--- src/rtl/onfi_nand_target_if.sv ---
// ONFI SDR pin bundle between a NAND controller (master) and a flash target (slave).
// The IO bus is split into in/out/oe; an outer wrapper maps it onto the tristate pins.
interface onfi_nand_target_if;
  logic       CE_x_n;
  logic       CLE_x;
  logic       ALE_x;
  logic       WE_x_n;
  logic       RE_x_n;
  logic       WP_x_n;
  logic [7:0] io_in;
  logic [7:0] io_out;
  logic       io_oe;
  logic       RB_x_n;

  modport master (
    output CE_x_n, CLE_x, ALE_x, WE_x_n, RE_x_n, WP_x_n, io_in,
    input  io_out, io_oe, RB_x_n
  );

  modport slave (
    input  CE_x_n, CLE_x, ALE_x, WE_x_n, RE_x_n, WP_x_n, io_in,
    output io_out, io_oe, RB_x_n
  );
endinterface

--- src/rtl/onfi_nand_target.sv ---
// Cycle-based ONFI SDR NAND target: decodes WE/RE strobes into command, address and data
// cycles, holds a flop-based array plus page register, and models busy time on R/B.
module onfi_nand_target #(
  parameter int unsigned PAGE_BYTES = 16,
  parameter int unsigned PAGES      = 4,
  parameter int unsigned T_R        = 20,
  parameter int unsigned T_PROG     = 50,
  parameter int unsigned T_RST      = 10,
  parameter logic [7:0]  ID0        = 8'h2C,
  parameter logic [7:0]  ID1        = 8'hDA,
  parameter logic [7:0]  ID2        = 8'h90,
  parameter logic [7:0]  ID3        = 8'h95
) (
  input logic                clk,
  input logic                rst,
  onfi_nand_target_if.slave  bus
);
  localparam int unsigned ColW = (PAGE_BYTES > 1) ? $clog2(PAGE_BYTES) : 1;
  localparam int unsigned RowW = (PAGES > 1) ? $clog2(PAGES) : 1;
  localparam int unsigned CntW = 16;

  localparam logic [2:0] StIdle     = 3'd0;
  localparam logic [2:0] StIdAddr   = 3'd1;
  localparam logic [2:0] StRdAddr   = 3'd2;
  localparam logic [2:0] StProgAddr = 3'd3;
  localparam logic [2:0] StProgData = 3'd4;
  localparam logic [2:0] StBusy     = 3'd5;
  localparam logic [2:0] StOut      = 3'd6;

  localparam logic [1:0] MdId = 2'd0, MdStatus = 2'd1, MdPage = 2'd2;
  localparam logic [1:0] OpRead = 2'd0, OpProg = 2'd1, OpRst = 2'd2;

  logic            we_q, re_q;
  logic [2:0]      state_q, state_d;
  logic [1:0]      mode_q, mode_d, op_q, op_d, addr_cnt_q, addr_cnt_d, idx_q, idx_d;
  logic [CntW-1:0] cnt_q, cnt_d;
  logic [ColW-1:0] col_q, col_d, ptr_q, ptr_d;
  logic [RowW-1:0] row_q, row_d;
  logic            fail_q, fail_d, wp_conf_q, wp_conf_d;
  logic            stat_busy_q, stat_busy_d, resume_q, resume_d;
  logic            rb_q, rb_d, io_oe_q, io_oe_d;
  logic [7:0]      io_out_q, io_out_d, id_byte, status_byte;
  logic            we_rise, re_fall, re_rise, page_rd;
  logic            do_rst, page_wr, page_load, page_clear, commit;
  logic [7:0]      page_q  [PAGE_BYTES];
  logic [7:0]      array_q [PAGES][PAGE_BYTES];

  assign we_rise = ~bus.CE_x_n & ~we_q & bus.WE_x_n;
  assign re_fall = ~bus.CE_x_n & re_q & ~bus.RE_x_n;
  assign re_rise = ~bus.CE_x_n & ~re_q & bus.RE_x_n;
  // A bare 0x00 after an interrupting status read resumes page output at the old column.
  assign page_rd = (state_q == StOut && mode_q == MdPage) ||
                   (state_q == StRdAddr && resume_q && addr_cnt_q == 2'd0);
  assign status_byte = {bus.WP_x_n, rb_q, rb_q, 4'b0000, fail_q};

  always_comb begin
    unique case (idx_q)
      2'd0:    id_byte = ID0;
      2'd1:    id_byte = ID1;
      2'd2:    id_byte = ID2;
      default: id_byte = ID3;
    endcase
  end

  always_comb begin
    state_d = state_q; mode_d = mode_q; op_d = op_q; addr_cnt_d = addr_cnt_q;
    idx_d = idx_q; cnt_d = cnt_q; col_d = col_q; ptr_d = ptr_q; row_d = row_q;
    fail_d = fail_q; wp_conf_d = wp_conf_q; stat_busy_d = stat_busy_q;
    resume_d = resume_q; rb_d = rb_q; io_oe_d = io_oe_q; io_out_d = io_out_q;
    do_rst = 1'b0; page_wr = 1'b0; page_load = 1'b0; page_clear = 1'b0; commit = 1'b0;

    if (we_rise) begin
      if (bus.CLE_x && !bus.ALE_x) begin
        if (state_q == StBusy) begin
          if (bus.io_in == 8'h70) stat_busy_d = 1'b1;
          else if (bus.io_in == 8'hFF) do_rst = 1'b1;
        end else begin
          case (bus.io_in)
            8'hFF: do_rst = 1'b1;
            8'h90: begin state_d = StIdAddr; resume_d = 1'b0; end
            8'h70: begin
              state_d = StOut;
              mode_d  = MdStatus;
              if (state_q == StOut && mode_q == MdPage) resume_d = 1'b1;
            end
            8'h00: begin state_d = StRdAddr; addr_cnt_d = 2'd0; end
            8'h30: begin
              if (state_q == StRdAddr && addr_cnt_q == 2'd2) begin
                state_d = StBusy; op_d = OpRead; cnt_d = CntW'(T_R - 1);
                rb_d = 1'b0; stat_busy_d = 1'b0; resume_d = 1'b0;
              end
            end
            8'h80: begin state_d = StProgAddr; addr_cnt_d = 2'd0; resume_d = 1'b0; end
            8'h10: begin
              if (state_q == StProgData) begin
                state_d = StBusy; op_d = OpProg; cnt_d = CntW'(T_PROG - 1);
                rb_d = 1'b0; stat_busy_d = 1'b0; wp_conf_d = bus.WP_x_n;
              end
            end
            default: ;
          endcase
        end
      end else if (bus.ALE_x && !bus.CLE_x) begin
        if (state_q == StIdAddr) begin
          if (bus.io_in == 8'h00) begin state_d = StOut; mode_d = MdId; idx_d = 2'd0; end
          else state_d = StIdle;
        end else if (state_q == StRdAddr || state_q == StProgAddr) begin
          resume_d = 1'b0;
          if (addr_cnt_q == 2'd0) begin
            col_d = bus.io_in[ColW-1:0];
            addr_cnt_d = 2'd1;
          end else if (addr_cnt_q == 2'd1) begin
            row_d = bus.io_in[RowW-1:0];
            addr_cnt_d = 2'd2;
            if (state_q == StProgAddr) begin state_d = StProgData; ptr_d = col_q; end
          end
        end
      end else if (!bus.CLE_x && !bus.ALE_x && state_q == StProgData) begin
        page_wr = 1'b1;
        ptr_d   = ptr_q + ColW'(1);
      end
    end else if (re_fall) begin
      if (page_rd) begin
        io_oe_d = 1'b1; io_out_d = page_q[ptr_q];
        state_d = StOut; mode_d = MdPage; resume_d = 1'b0;
      end else if (state_q == StOut && mode_q == MdId) begin
        io_oe_d = 1'b1; io_out_d = id_byte;
      end else if ((state_q == StOut && mode_q == MdStatus) ||
                   (state_q == StBusy && stat_busy_q)) begin
        io_oe_d = 1'b1; io_out_d = status_byte;
      end
    end else if (re_rise) begin
      io_oe_d = 1'b0;
      if (state_q == StOut && mode_q == MdPage) ptr_d = ptr_q + ColW'(1);
      if (state_q == StOut && mode_q == MdId)   idx_d = idx_q + 2'd1;
    end

    if (do_rst) begin
      state_d = StBusy; op_d = OpRst; cnt_d = CntW'(T_RST - 1); rb_d = 1'b0;
      stat_busy_d = 1'b0; resume_d = 1'b0; fail_d = 1'b0; page_clear = 1'b1;
    end else if (state_q == StBusy) begin
      if (cnt_q == '0) begin
        rb_d    = 1'b1;
        state_d = stat_busy_d ? StOut : StIdle;
        mode_d  = MdStatus;
        if (op_q == OpRead) begin
          page_load = 1'b1; ptr_d = col_q; resume_d = stat_busy_d;
          if (!stat_busy_d) begin state_d = StOut; mode_d = MdPage; end
        end else if (op_q == OpProg) begin
          commit = wp_conf_q;
          fail_d = ~wp_conf_q;
        end
      end else begin
        cnt_d = cnt_q - CntW'(1);
      end
    end

    if (bus.CE_x_n) io_oe_d = 1'b0;
  end

  always_ff @(posedge clk) begin
    if (rst) begin
      we_q <= 1'b1; re_q <= 1'b1; state_q <= StIdle; mode_q <= MdId; op_q <= OpRead;
      addr_cnt_q <= '0; idx_q <= '0; cnt_q <= '0; col_q <= '0; ptr_q <= '0; row_q <= '0;
      fail_q <= 1'b0; wp_conf_q <= 1'b0; stat_busy_q <= 1'b0; resume_q <= 1'b0;
      rb_q <= 1'b1; io_oe_q <= 1'b0; io_out_q <= 8'h00;
      for (int b = 0; b < PAGE_BYTES; b++) page_q[b] <= 8'hFF;
      for (int p = 0; p < PAGES; p++)
        for (int b = 0; b < PAGE_BYTES; b++) array_q[p][b] <= 8'hFF;
    end else begin
      we_q <= bus.WE_x_n; re_q <= bus.RE_x_n; state_q <= state_d; mode_q <= mode_d;
      op_q <= op_d; addr_cnt_q <= addr_cnt_d; idx_q <= idx_d; cnt_q <= cnt_d;
      col_q <= col_d; ptr_q <= ptr_d; row_q <= row_d; fail_q <= fail_d;
      wp_conf_q <= wp_conf_d; stat_busy_q <= stat_busy_d; resume_q <= resume_d;
      rb_q <= rb_d; io_oe_q <= io_oe_d; io_out_q <= io_out_d;
      if (page_clear) begin
        for (int b = 0; b < PAGE_BYTES; b++) page_q[b] <= 8'hFF;
      end else if (page_load) begin
        for (int b = 0; b < PAGE_BYTES; b++) page_q[b] <= array_q[row_q][b];
      end else if (page_wr) begin
        page_q[ptr_q] <= bus.io_in;
      end
      if (commit) begin
        for (int b = 0; b < PAGE_BYTES; b++) array_q[row_q][b] <= page_q[b];
      end
    end
  end

  assign bus.RB_x_n = rb_q;
  assign bus.io_oe  = io_oe_q;
  assign bus.io_out = io_out_q;
endmodule

--- src/flat_wrapper.sv ---
// flat-port wrapper written by rule: the top's interface ports become plain ports
module onfi_nand_target_flat 
#(
  parameter int unsigned PAGE_BYTES = 16,
  parameter int unsigned PAGES      = 4,
  parameter int unsigned T_R        = 20,
  parameter int unsigned T_PROG     = 50,
  parameter int unsigned T_RST      = 10,
  parameter logic [7:0]  ID0        = 8'h2C,
  parameter logic [7:0]  ID1        = 8'hDA,
  parameter logic [7:0]  ID2        = 8'h90,
  parameter logic [7:0]  ID3        = 8'h95
)
  (clk, rst, bus_CE_x_n, bus_CLE_x, bus_ALE_x, bus_WE_x_n, bus_RE_x_n, bus_WP_x_n, bus_io_in, bus_io_out, bus_io_oe, bus_RB_x_n);
  onfi_nand_target_if bus_i ();
  input logic clk;
  input logic rst;
  input wire logic [$bits(bus_i.CE_x_n)-1:0] bus_CE_x_n;
  input wire logic [$bits(bus_i.CLE_x)-1:0] bus_CLE_x;
  input wire logic [$bits(bus_i.ALE_x)-1:0] bus_ALE_x;
  input wire logic [$bits(bus_i.WE_x_n)-1:0] bus_WE_x_n;
  input wire logic [$bits(bus_i.RE_x_n)-1:0] bus_RE_x_n;
  input wire logic [$bits(bus_i.WP_x_n)-1:0] bus_WP_x_n;
  input wire logic [$bits(bus_i.io_in)-1:0] bus_io_in;
  output wire logic [$bits(bus_i.io_out)-1:0] bus_io_out;
  output wire logic [$bits(bus_i.io_oe)-1:0] bus_io_oe;
  output wire logic [$bits(bus_i.RB_x_n)-1:0] bus_RB_x_n;
  assign bus_i.CE_x_n = bus_CE_x_n;
  assign bus_i.CLE_x = bus_CLE_x;
  assign bus_i.ALE_x = bus_ALE_x;
  assign bus_i.WE_x_n = bus_WE_x_n;
  assign bus_i.RE_x_n = bus_RE_x_n;
  assign bus_i.WP_x_n = bus_WP_x_n;
  assign bus_i.io_in = bus_io_in;
  assign bus_io_out = bus_i.io_out;
  assign bus_io_oe = bus_i.io_oe;
  assign bus_RB_x_n = bus_i.RB_x_n;
  onfi_nand_target #(.PAGE_BYTES(PAGE_BYTES), .PAGES(PAGES), .T_R(T_R), .T_PROG(T_PROG), .T_RST(T_RST), .ID0(ID0), .ID1(ID1), .ID2(ID2), .ID3(ID3)) u_core (.clk(clk), .rst(rst), .bus(bus_i));
endmodule
--- config.mk ---
export PLATFORM = ihp-sg13g2
export DESIGN_NAME = onfi_nand_target_flat
export DESIGN_NICKNAME = d
export VERILOG_FILES = /design/src/rtl/onfi_nand_target_if.sv /design/src/rtl/onfi_nand_target.sv /design/src/flat_wrapper.sv
export SDC_FILE = /design/constraint.sdc
export NUM_CORES = 1
export LEC_CHECK = 0
export BUFFER_PORTS_ARGS = -buffer_cell sg13g2_buf_2
export CORE_ASPECT_RATIO = 0.7
export CORE_MARGIN = 18
export CORE_UTILIZATION = 50
export CTS_BUF_LIST = sg13g2_buf_8
export CTS_CLUSTER_DIAMETER = 200
export CTS_CLUSTER_SIZE = 6
export DETAILED_ROUTE_END_ITERATION = 7
export GPL_ROUTABILITY_DRIVEN = 0
export GPL_TIMING_DRIVEN = 0
export PLACE_DENSITY = 0.76
export SLEW_MARGIN = 15
export SYNTH_ARGS = -nofsm -noshare
export SYNTH_HDL_FRONTEND = slang
export SYNTH_SLANG_ARGS = --single-unit
--- constraint.sdc ---
create_clock -name clk -period 3.2 [get_ports clk]
set_input_delay 0.64 -clock clk [delete_from_list [all_inputs] [get_ports clk]]
set_output_delay 0.64 -clock clk [all_outputs]
set_load 0.02 [all_outputs]
**Word level (Yosys, flattened, before mapping)**

Memory sizes are Yosys's and may differ from the RTL's. A register that Yosys moved wholly into a read port is not among the register bits.
Index checks and enable logic that the tools add are counted.

- Add/subtract/negate cells: 3
- Eq/ne operators: 33
- Muxes and demuxes: 199
- Bitwise gates (word level): 49
- Reductions and logical operators: 49

Operator list:

| cell | count |
|---|---|
| 8-bit two-way mux | 36 |
| 128-bit two-way mux | 1 |
| 128-bit OR reduction | 1 |
| 16-bit two-way mux | 7 |
| 2-bit two-way mux | 39 |
| 4-bit two-way mux | 19 |
| 1-bit two-way mux | 70 |
| 3-bit two-way mux | 20 |
| 1-bit OR | 32 |
| 16-bit case mux with 2 select lines | 1 |
| 8-bit equality test, second input constant | 3 |
| 8-bit case mux with 3 select lines | 1 |
| 7-bit AND reduction | 3 |
| 3-bit case mux with 6 select lines | 1 |
| 6-bit AND reduction | 3 |
| 16-bit zero test | 1 |
| 2-bit nonzero test | 8 |
| 16-bit by 1-bit subtractor with 16-bit output, second input constant | 1 |
| 2-bit inequality test, second input constant | 6 |
| 1-bit logical AND | 11 |
| 1-bit NOT | 11 |
| 2-bit by 1-bit inequality test with 1-bit output, second input constant | 5 |
| 3-bit equality test, second input constant | 3 |
| 3-bit nonzero test | 3 |
| 24 further kinds | 47 |

- Register bits after elaboration: 53
- RAM bits: 640
- Bits of input ports: 16
- Output and inout bits: 10
- Logic and storage cells: 356
- Memories kept: 2

Memories:

| name | words | width | read ports | clocked after memory_dff | wr ports | line | RTL |
|---|---|---|---|---|---|---|---|
| u_core.array_q | 4 | 128 | 1 | 1 | 4 | onfi_nand_target.sv:46 | `logic [7:0] array_q [PAGES][PAGE_BYTES];` |
| u_core.page_q | 16 | 8 | 17 | 1 | 16 | onfi_nand_target.sv:45 | `logic [7:0] page_q [PAGE_BYTES];` |

**Longest topological paths before layout**

Gate-level depths: netlist (run 1).

- Depth in word-level cells: 14
- Mapped depth: 13
- Depth with buffers taken out: 6

**Least setup slack after synthesis (run 1)**

No wires, ideal clock.

- Path kind: input -> register
- Start point: in bus_io_in[5]
- End point: mem u_core.array_q[1][65] (netlist name)
- Library setup time: 0.124 ns
- Arrival time: 1.748 ns
- Data required time: 3.076 ns
- Path slack: 1.327 ns
- Stages: 11
- Buffers on the path: 5
- Cell sequence: buf_4 nand2_1 nor4_2 a21oi_1 buf_4 and4_1 buf_2 buf_8 buf_4 nor3_1 a21oi_2

RTL lines:

| what | line | RTL |
|---|---|---|
| start: declaration | flat_wrapper.sv:24 | `input wire logic [$bits(bus_i.io_in)-1:0] bus_io_in;` |
| end: declaration | onfi_nand_target.sv:46 |  |

==> reports/results.txt, run 1 <==
CTS tree - done
relative slew slack - 0.7370
Req. time, crit path - 3.51 ns
post-detail-place hpwl - 147900 um
CP dominant cell by count - buf_1
Yosys top cell by area - dfrbpq_1
core area - 131200 um^2
Post-route DRC - 0
die height - 340.0 um
CTS sink count - 695
final setup fails - 0
maximum vdd drop - 4.089 mV
ys flop type - dfrbpq_1
Cells after Synth - 3333
CP Max Fanout - 8
Clock transition at path regs - 0.03 ns
synth unique cells - 37
area grow syn2layout - 17.26%
Power per Cell Area - 232.9 nW/um^2
cell chosen for the clock root - buf_8
final hold violations - 0
first-pass GRT wire length - 264500 um
violated checks - fanout limit
DR iter-0 viols - 2787
CP max stage delay - 0.39 ns
crit start category - input port
row cnt - 80
max-slew violations - 0
post-CTS setup buffer count - 0
Hold Path Class - reg2reg
slowest CP cell - buf_1
grt total ovfl - 0
Total Routed Length - 187300 um
Worst-Margin Slew - 0.6595 ns
critical path type - in2reg
worst setup margin - 0.02819 ns
hold-fix buffer count after cts - 0
CTS Buffer Depth - 4
Vias - 30290
worst skew pair latency - 0.46 ns
Tot GR Track Use - 0.1491
fin area - 77380 um^2
Max-cap violations - 0
PortBufs - 15
Final TNS setup - 0 ns
filler cell count - 6578
CP endpoint kind - flip-flop
io pins - 26
pre-CTS WS - -0.7743 ns
final net count - 4504
area of the multi-input gates - 26030 um^2
pins over their fanout limit - 1
initial antenna violation count - 1
top-area cell type share of the netlist area - 0.5159
min cycle time layout - 3.172 ns
Tapcells - 0
post-synthesis sequential area ratio - 0.5159
largest net degree at the start of global routing - 17
share of layout cells above drive strength 1 - 0.1700
critical-path cell list - buf_1 > inv_2 > buf_2 > nor4_2 > a21oi_1 > buf_4 > buf_1 > nand4_1 > buf_2 > buf_8 > buf_1 > buf_4 > buf_1 > nor2_1 > a21oi_1
CTS resizes - 3
worst clock skew - 0.02032 ns
chip width - 470.2 um
Final Cycle Share - 0.9912
full die area - 159900 um^2
Reg area - 34050 um^2
CTS Buf Count - 165
vias in the first global route - 30450
Clock H-tree levels - 5
setup slack, reg-to-reg - 0.33 ns
P_leak - 3881 nW
FMAX - 315.3 MHz
Mapped Avg Cell Area - 19.80 um^2
commonest cells after routing, fill and taps aside - dfrbpq_1, tiehi, buf_1, nor3_1, nor2_1
Arr. time, crit path - 3.49 ns
Via density - 6.731
run status - finished with violations
number of synthesized register bits - 695
placed cell area - 73190 um^2
post-synthesis instance area - 65990 um^2
Initial Util - 0.5029
Routed wire per std cell - 41.63 um
First-pass DRT Iterations - 5
Yosys warning count - 1
RSZ-0062 raised after global routing - no
Area contributors post-synth - dfrbpq_1, mux4_1, a21oi_2
Routed Antenna Nets - 0
[registers in the layout, indices dropped and copies added (netlist names), 3 cells and up, named ones only]
register / cells
u_core.cnt_q: 16
u_core.col_q: 4
u_core.page_q: 128
u_core.ptr_q: 4
u_core.bus.io_out: 8
u_core.state_q: 3
u_core.array_q: 512
[worst paths after layout]
| path | startpoint | endpoint | cells after the start |
|---|---|---|---|
| worst max-delay path | bus_io_in[4] | u_core.array_q[3][37] | 15 |
| worst min-delay path | u_core.bus.io_out[5] | u_core.bus.io_out[5] | 2 |
| worst max register to register | u_core.cnt_q[0] | u_core.array_q[2][38] | 15 |
| worst min register to register | u_core.bus.io_out[5] | u_core.bus.io_out[5] | 2 |
[cells in the mapped netlist, types with 65 or more instances]
library cell / count
a21oi_2: 360
mux4_1: 165
dfrbpq_1: 695
nor2_1: 401
nor3_1: 438
a221oi_1: 97
nand2_1: 106
inv_1: 161
buf_1: 172
buf_4: 76
a21oi_1: 223
nand3_1: 65
[stage by stage]
stage	util	instances	power [W]	hold slack [ns]
4_1_cts	0.5897	4499	0.01789	0.3073
6_report	0.5897	4500	0.01802	0.3036
5_1_grt	0.5897	4500	0.01835	0.3287
3_3_place_gp	0.5424	4042	0.01129	0.2894
2_1_floorplan	-	4027	0.01110	0.2728
3_5_place_dp	0.5578	4321	0.01133	0.2989
[critical path: cells and delay by family]
| kind | cells | cell delay, ns |
|---|---|---|
| AO/OA/AOI/OAI | 2 | 0.32 |
| AND/OR/NAND/NOR | 3 | 0.61 |
| buffers and inverters | 10 | 1.91 |
[area by class of cell]
class,count,share of cell area
sequential,695,0.4400
multi-input combinational,2110,0.3363
tie,695,0.06518
buffer,364,0.06490
clock buffer,177,0.05395
timing repair buffer,294,0.02802
inverter,163,0.01151
clock inverter,1,0.00007034
antenna,1,0.00007034
[kinds of logic after synthesis]
kind of cell | after synthesis | synth area share
compound gates | 785 | 0.1471
xor+xnor | 3 | 0.0006599
buf+inv | 527 | 0.08960
flops | 695 | 0.5159
mux | 176 | 0.09829
other cells | 1 | 0.0001100
simple gates | 1146 | 0.1483
[per-layer routing]
layer | part of all wire | vias up | GRT usage | routed length [um]
Metal1 | - | 14270 | - | -
Metal2 | 0.39 | 14240 | 0.2915 | 73520
Metal3 | 0.51 | 1557 | 0.2786 | 95390
Metal4 | 0.078 | 223 | 0.01987 | 14690
Metal5 | 0.020 | - | 0.007310 | 3722
[power breakdown]
group | internal [W] | total, W | switching, W
Sequential | 0.0107 | 0.0108 | 0.0000649
Clock | 0.00407 | 0.00673 | 0.00266
Combinational | 0.0000893 | 0.000509 | 0.000419
Total | 0.0149 | 0.0180 | 0.00314
Power figures use the tool's default switching activity.
==> run 2, diff against run 1 <==
Settings changed: CORE_UTILIZATION 50 to 54, PLACE_DENSITY 0.76 to 0.8, RECOVER_POWER set to 25.
==> run 2 against run 1 <==
  * The run still ends with fanout limit unresolved
  * Sequential share of layout area grew 0.25 points
  * Sequential power is essentially flat
  * Die area shrank 6.7%
  * Clock skew shrank 0.0044 ns
  * Combinational power shrank 1%
  * Fmax grew 0.97%
  * Routed wire length shrank 1.3%
  * Highest routed layer unchanged
==> reports/results.txt, run 2 (synthesis gave the netlist of run 1 again) <==
Routed wire per std cell - 41.09 um (was 41.63 um)
Tapcells - 0 (unchanged)
CTS tree - done (unchanged)
CP delay by family, top - buffers and inverters (unchanged)
Max-cap violations - 0 (unchanged)
final setup fails - 0 (unchanged)
Routed Antenna Nets - 0 (unchanged)
Clock H-tree levels - 5 (unchanged)
chip width - 453.8 um (was 470.2 um)
hold-fix buffer count after cts - 0 (unchanged)
Arr. time, crit path - 3.45 ns (was 3.49 ns)
CP dominant cell by count - buf_1 (unchanged)
Worst-Margin Slew - 0.7030 ns (was 0.6595 ns)
P_leak - 3295 nW (was 3881 nW)
CTS sink count - 695 (unchanged)
First-pass DRT Iterations - 5 (unchanged)
Vias - 30420 (was 30290)
placed cells - 4321 (unchanged)
run status - finished with violations (unchanged)
io pins - 26 (unchanged)
final net count - 4505 (was 4504)
Post-route DRC - 0 (unchanged)
filler cell count - 5784 (was 6578)
largest net degree at the start of global routing - 17 (unchanged)
Req. time, crit path - 3.50 ns (was 3.51 ns)
initial antenna violation count - 1 (unchanged)
critical path type - in2reg (unchanged)
commonest cells after routing, fill and taps aside - dfrbpq_1, tiehi, buf_1, nor3_1, nor2_1 (unchanged)
slowest CP cell - buf_1 (unchanged)
worst clock skew - 0.01595 ns (was 0.02032 ns)
GR Util Metal2 - 0.3118 (was 0.2915)
FMAX - 318.3 MHz (was 315.3 MHz)
max FFs per register - 512 (unchanged)
Hold Path Class - reg2reg (unchanged)
crit start category - input port (unchanged)
die height - 328.5 um (was 340.0 um)
Final TNS setup - 0 ns (unchanged)
area grow syn2layout - 16.59% (was 17.26%)
violated checks - fanout limit (unchanged)
DR iter-0 viols - 2648 (was 2787)
Metal2 wire length - 72040 um (was 73520 um)
Metal4 WL - 14490 um (was 14690 um)
min cycle time layout - 3.141 ns (was 3.172 ns)
layer with the highest usage - Metal2 (unchanged)
post-detail-place hpwl - 146400 um (was 147900 um)
critical-path cell list - buf_2 > nand4_1 > nor4_2 > buf_1 > a21o_1 > buf_1 > buf_1 > buf_1 > buf_1 > buf_1 > buf_1 > a221oi_1 > nand2_1 (was buf_1 > inv_2 > buf_2 > nor4_2 > a21oi_1 > buf_4 > buf_1 > nand4_1 > buf_2 > buf_8 > buf_1 > buf_4 > buf_1 > nor2_1 > a21oi_1)
relative slew slack - 0.7196 (was 0.7370)
WP buf/inv - 8 (was 10)
pre-CTS WS - -0.7064 ns (was -0.7743 ns)
PortBufs - 15 (unchanged)
Clock transition at path regs - 0.03 ns (about the same)
CP max stage delay - 0.40 ns (was 0.39 ns)
row cnt - 77 (was 80)
Via density - 6.760 (was 6.731)
pins over their fanout limit - 1 (unchanged)
RSZ-0062 raised after global routing - no (unchanged)
biggest regs - u_core.array_q (512), u_core.page_q (128), u_core.cnt_q (16) (unchanged)
final total power - 0.01799 W (was 0.01802 W)
Total Routed Length - 184900 um (was 187300 um)
CP endpoint kind - flip-flop (unchanged)
Metal3 Wirelength - 93310 um (was 95390 um)
Final Non-Filler Cells - 4500 (unchanged)
routing usage on Metal3 - 0.2938 (was 0.2786)
CP Max Fanout - 8 (unchanged)
routing usage on Metal4 - 0.01488 (was 0.01987)
full die area - 149100 um^2 (was 159900 um^2)
Tot GR Track Use - 0.1576 (was 0.1491)
Top reg by flops - u_core.array_q (unchanged)
vias in the first global route - 30460 (was 30450)
Final Cycle Share - 0.9817 (was 0.9912)
CTS Buf Count - 165 (unchanged)
worst skew pair latency - 0.44 ns (was 0.46 ns)
Power per Cell Area - 233.8 nW/um^2 (was 232.9 nW/um^2)
final hold violations - 0 (unchanged)
setup slack, reg-to-reg - 0.11 ns (was 0.33 ns)
cell chosen for the clock root - buf_8 (unchanged)
grt total ovfl - 0 (unchanged)
first-pass GRT wire length - 261800 um (was 264500 um)
core area - 121400 um^2 (was 131200 um^2)
Initial Util - 0.5436 (was 0.5029)
CTS Buffer Depth - 4 (unchanged)
worst setup margin - 0.05863 ns (was 0.02819 ns)
hold_ws - 0.3099 ns (was 0.3036 ns)
share of layout cells above drive strength 1 - 0.1549 (was 0.1700)
# diodes - 0 (was 1)
maximum vdd drop - 4.859 mV (was 4.089 mV)
max-slew violations - 0 (unchanged)
run 2: cell types whose count changed in the layout (fill, tap and decap cells not counted), sizes merged:
cell,previous run,this run
dlygate4sd2,0,1
antennanp,1,0
run 2: layout make-up:
cell class                 instances  area [um^2]  share of cell area
inverter                         163        890.9             0.01158
timing repair buffer             295         2163             0.02811
clock buffer                     177         4175             0.05426
sequential                       695        34050              0.4425
tie                              695         5044             0.06556
clock inverter                     1        5.443          0.00007074
multi-input combinational       2110        25980              0.3376
buffer                           364         4639             0.06030
run 2: worst paths after layout:
check                  startpoint  cells after the start              endpoint
max                  bus_io_in[3]                     13   u_core.page_q[6][6]
min          u_core.bus.io_out[5]                      2  u_core.bus.io_out[5]
max reg2reg     u_core.state_q[0]                     13   u_core.page_q[1][0]
min reg2reg  u_core.bus.io_out[5]                      2  u_core.bus.io_out[5]
run 2: tightest hold or removal path: cells and delay by family (launching register included):
kind	cells	cell delay [ns]
AOI/OAI and AO/OA	1	0.05
and+or+nand+nor	1	0.04
DFF	1	0.18
run 2: power breakdown:
| group | switching, W | internal (W) |
|---|---|---|
| logic | 0.000415 | 0.0000878 |
| registers | 0.0000659 | 0.0107 |
| clock network | 0.00264 | 0.00406 |
| total | 0.00312 | 0.0149 |
run 2: per-stage QoR:
step | cell area [um^2] | utilization
global route | 76940 | 0.6338
finish | 76940 | 0.6338
floorplan | 71030 | -
detailed placement | 73190 | 0.6029
CTS | 77380 | 0.6374
global placement | 71170 | 0.5862
run 2: layer usage:
layer | vias to the layer above | part of all wire
Metal4 | 268 | 0.078
Metal5 | - | 0.027
Metal2 | 14070 | 0.39
Metal1 | 14260 | -
Metal3 | 1824 | 0.50
run 2: timing repair:
item                       in CTS  in global routing
setup endpoints to repair     256                170
pin swaps                       2                  1
hold endpoints to repair        0                  0
setup buffers                   1                  0
resized for setup               3                  5
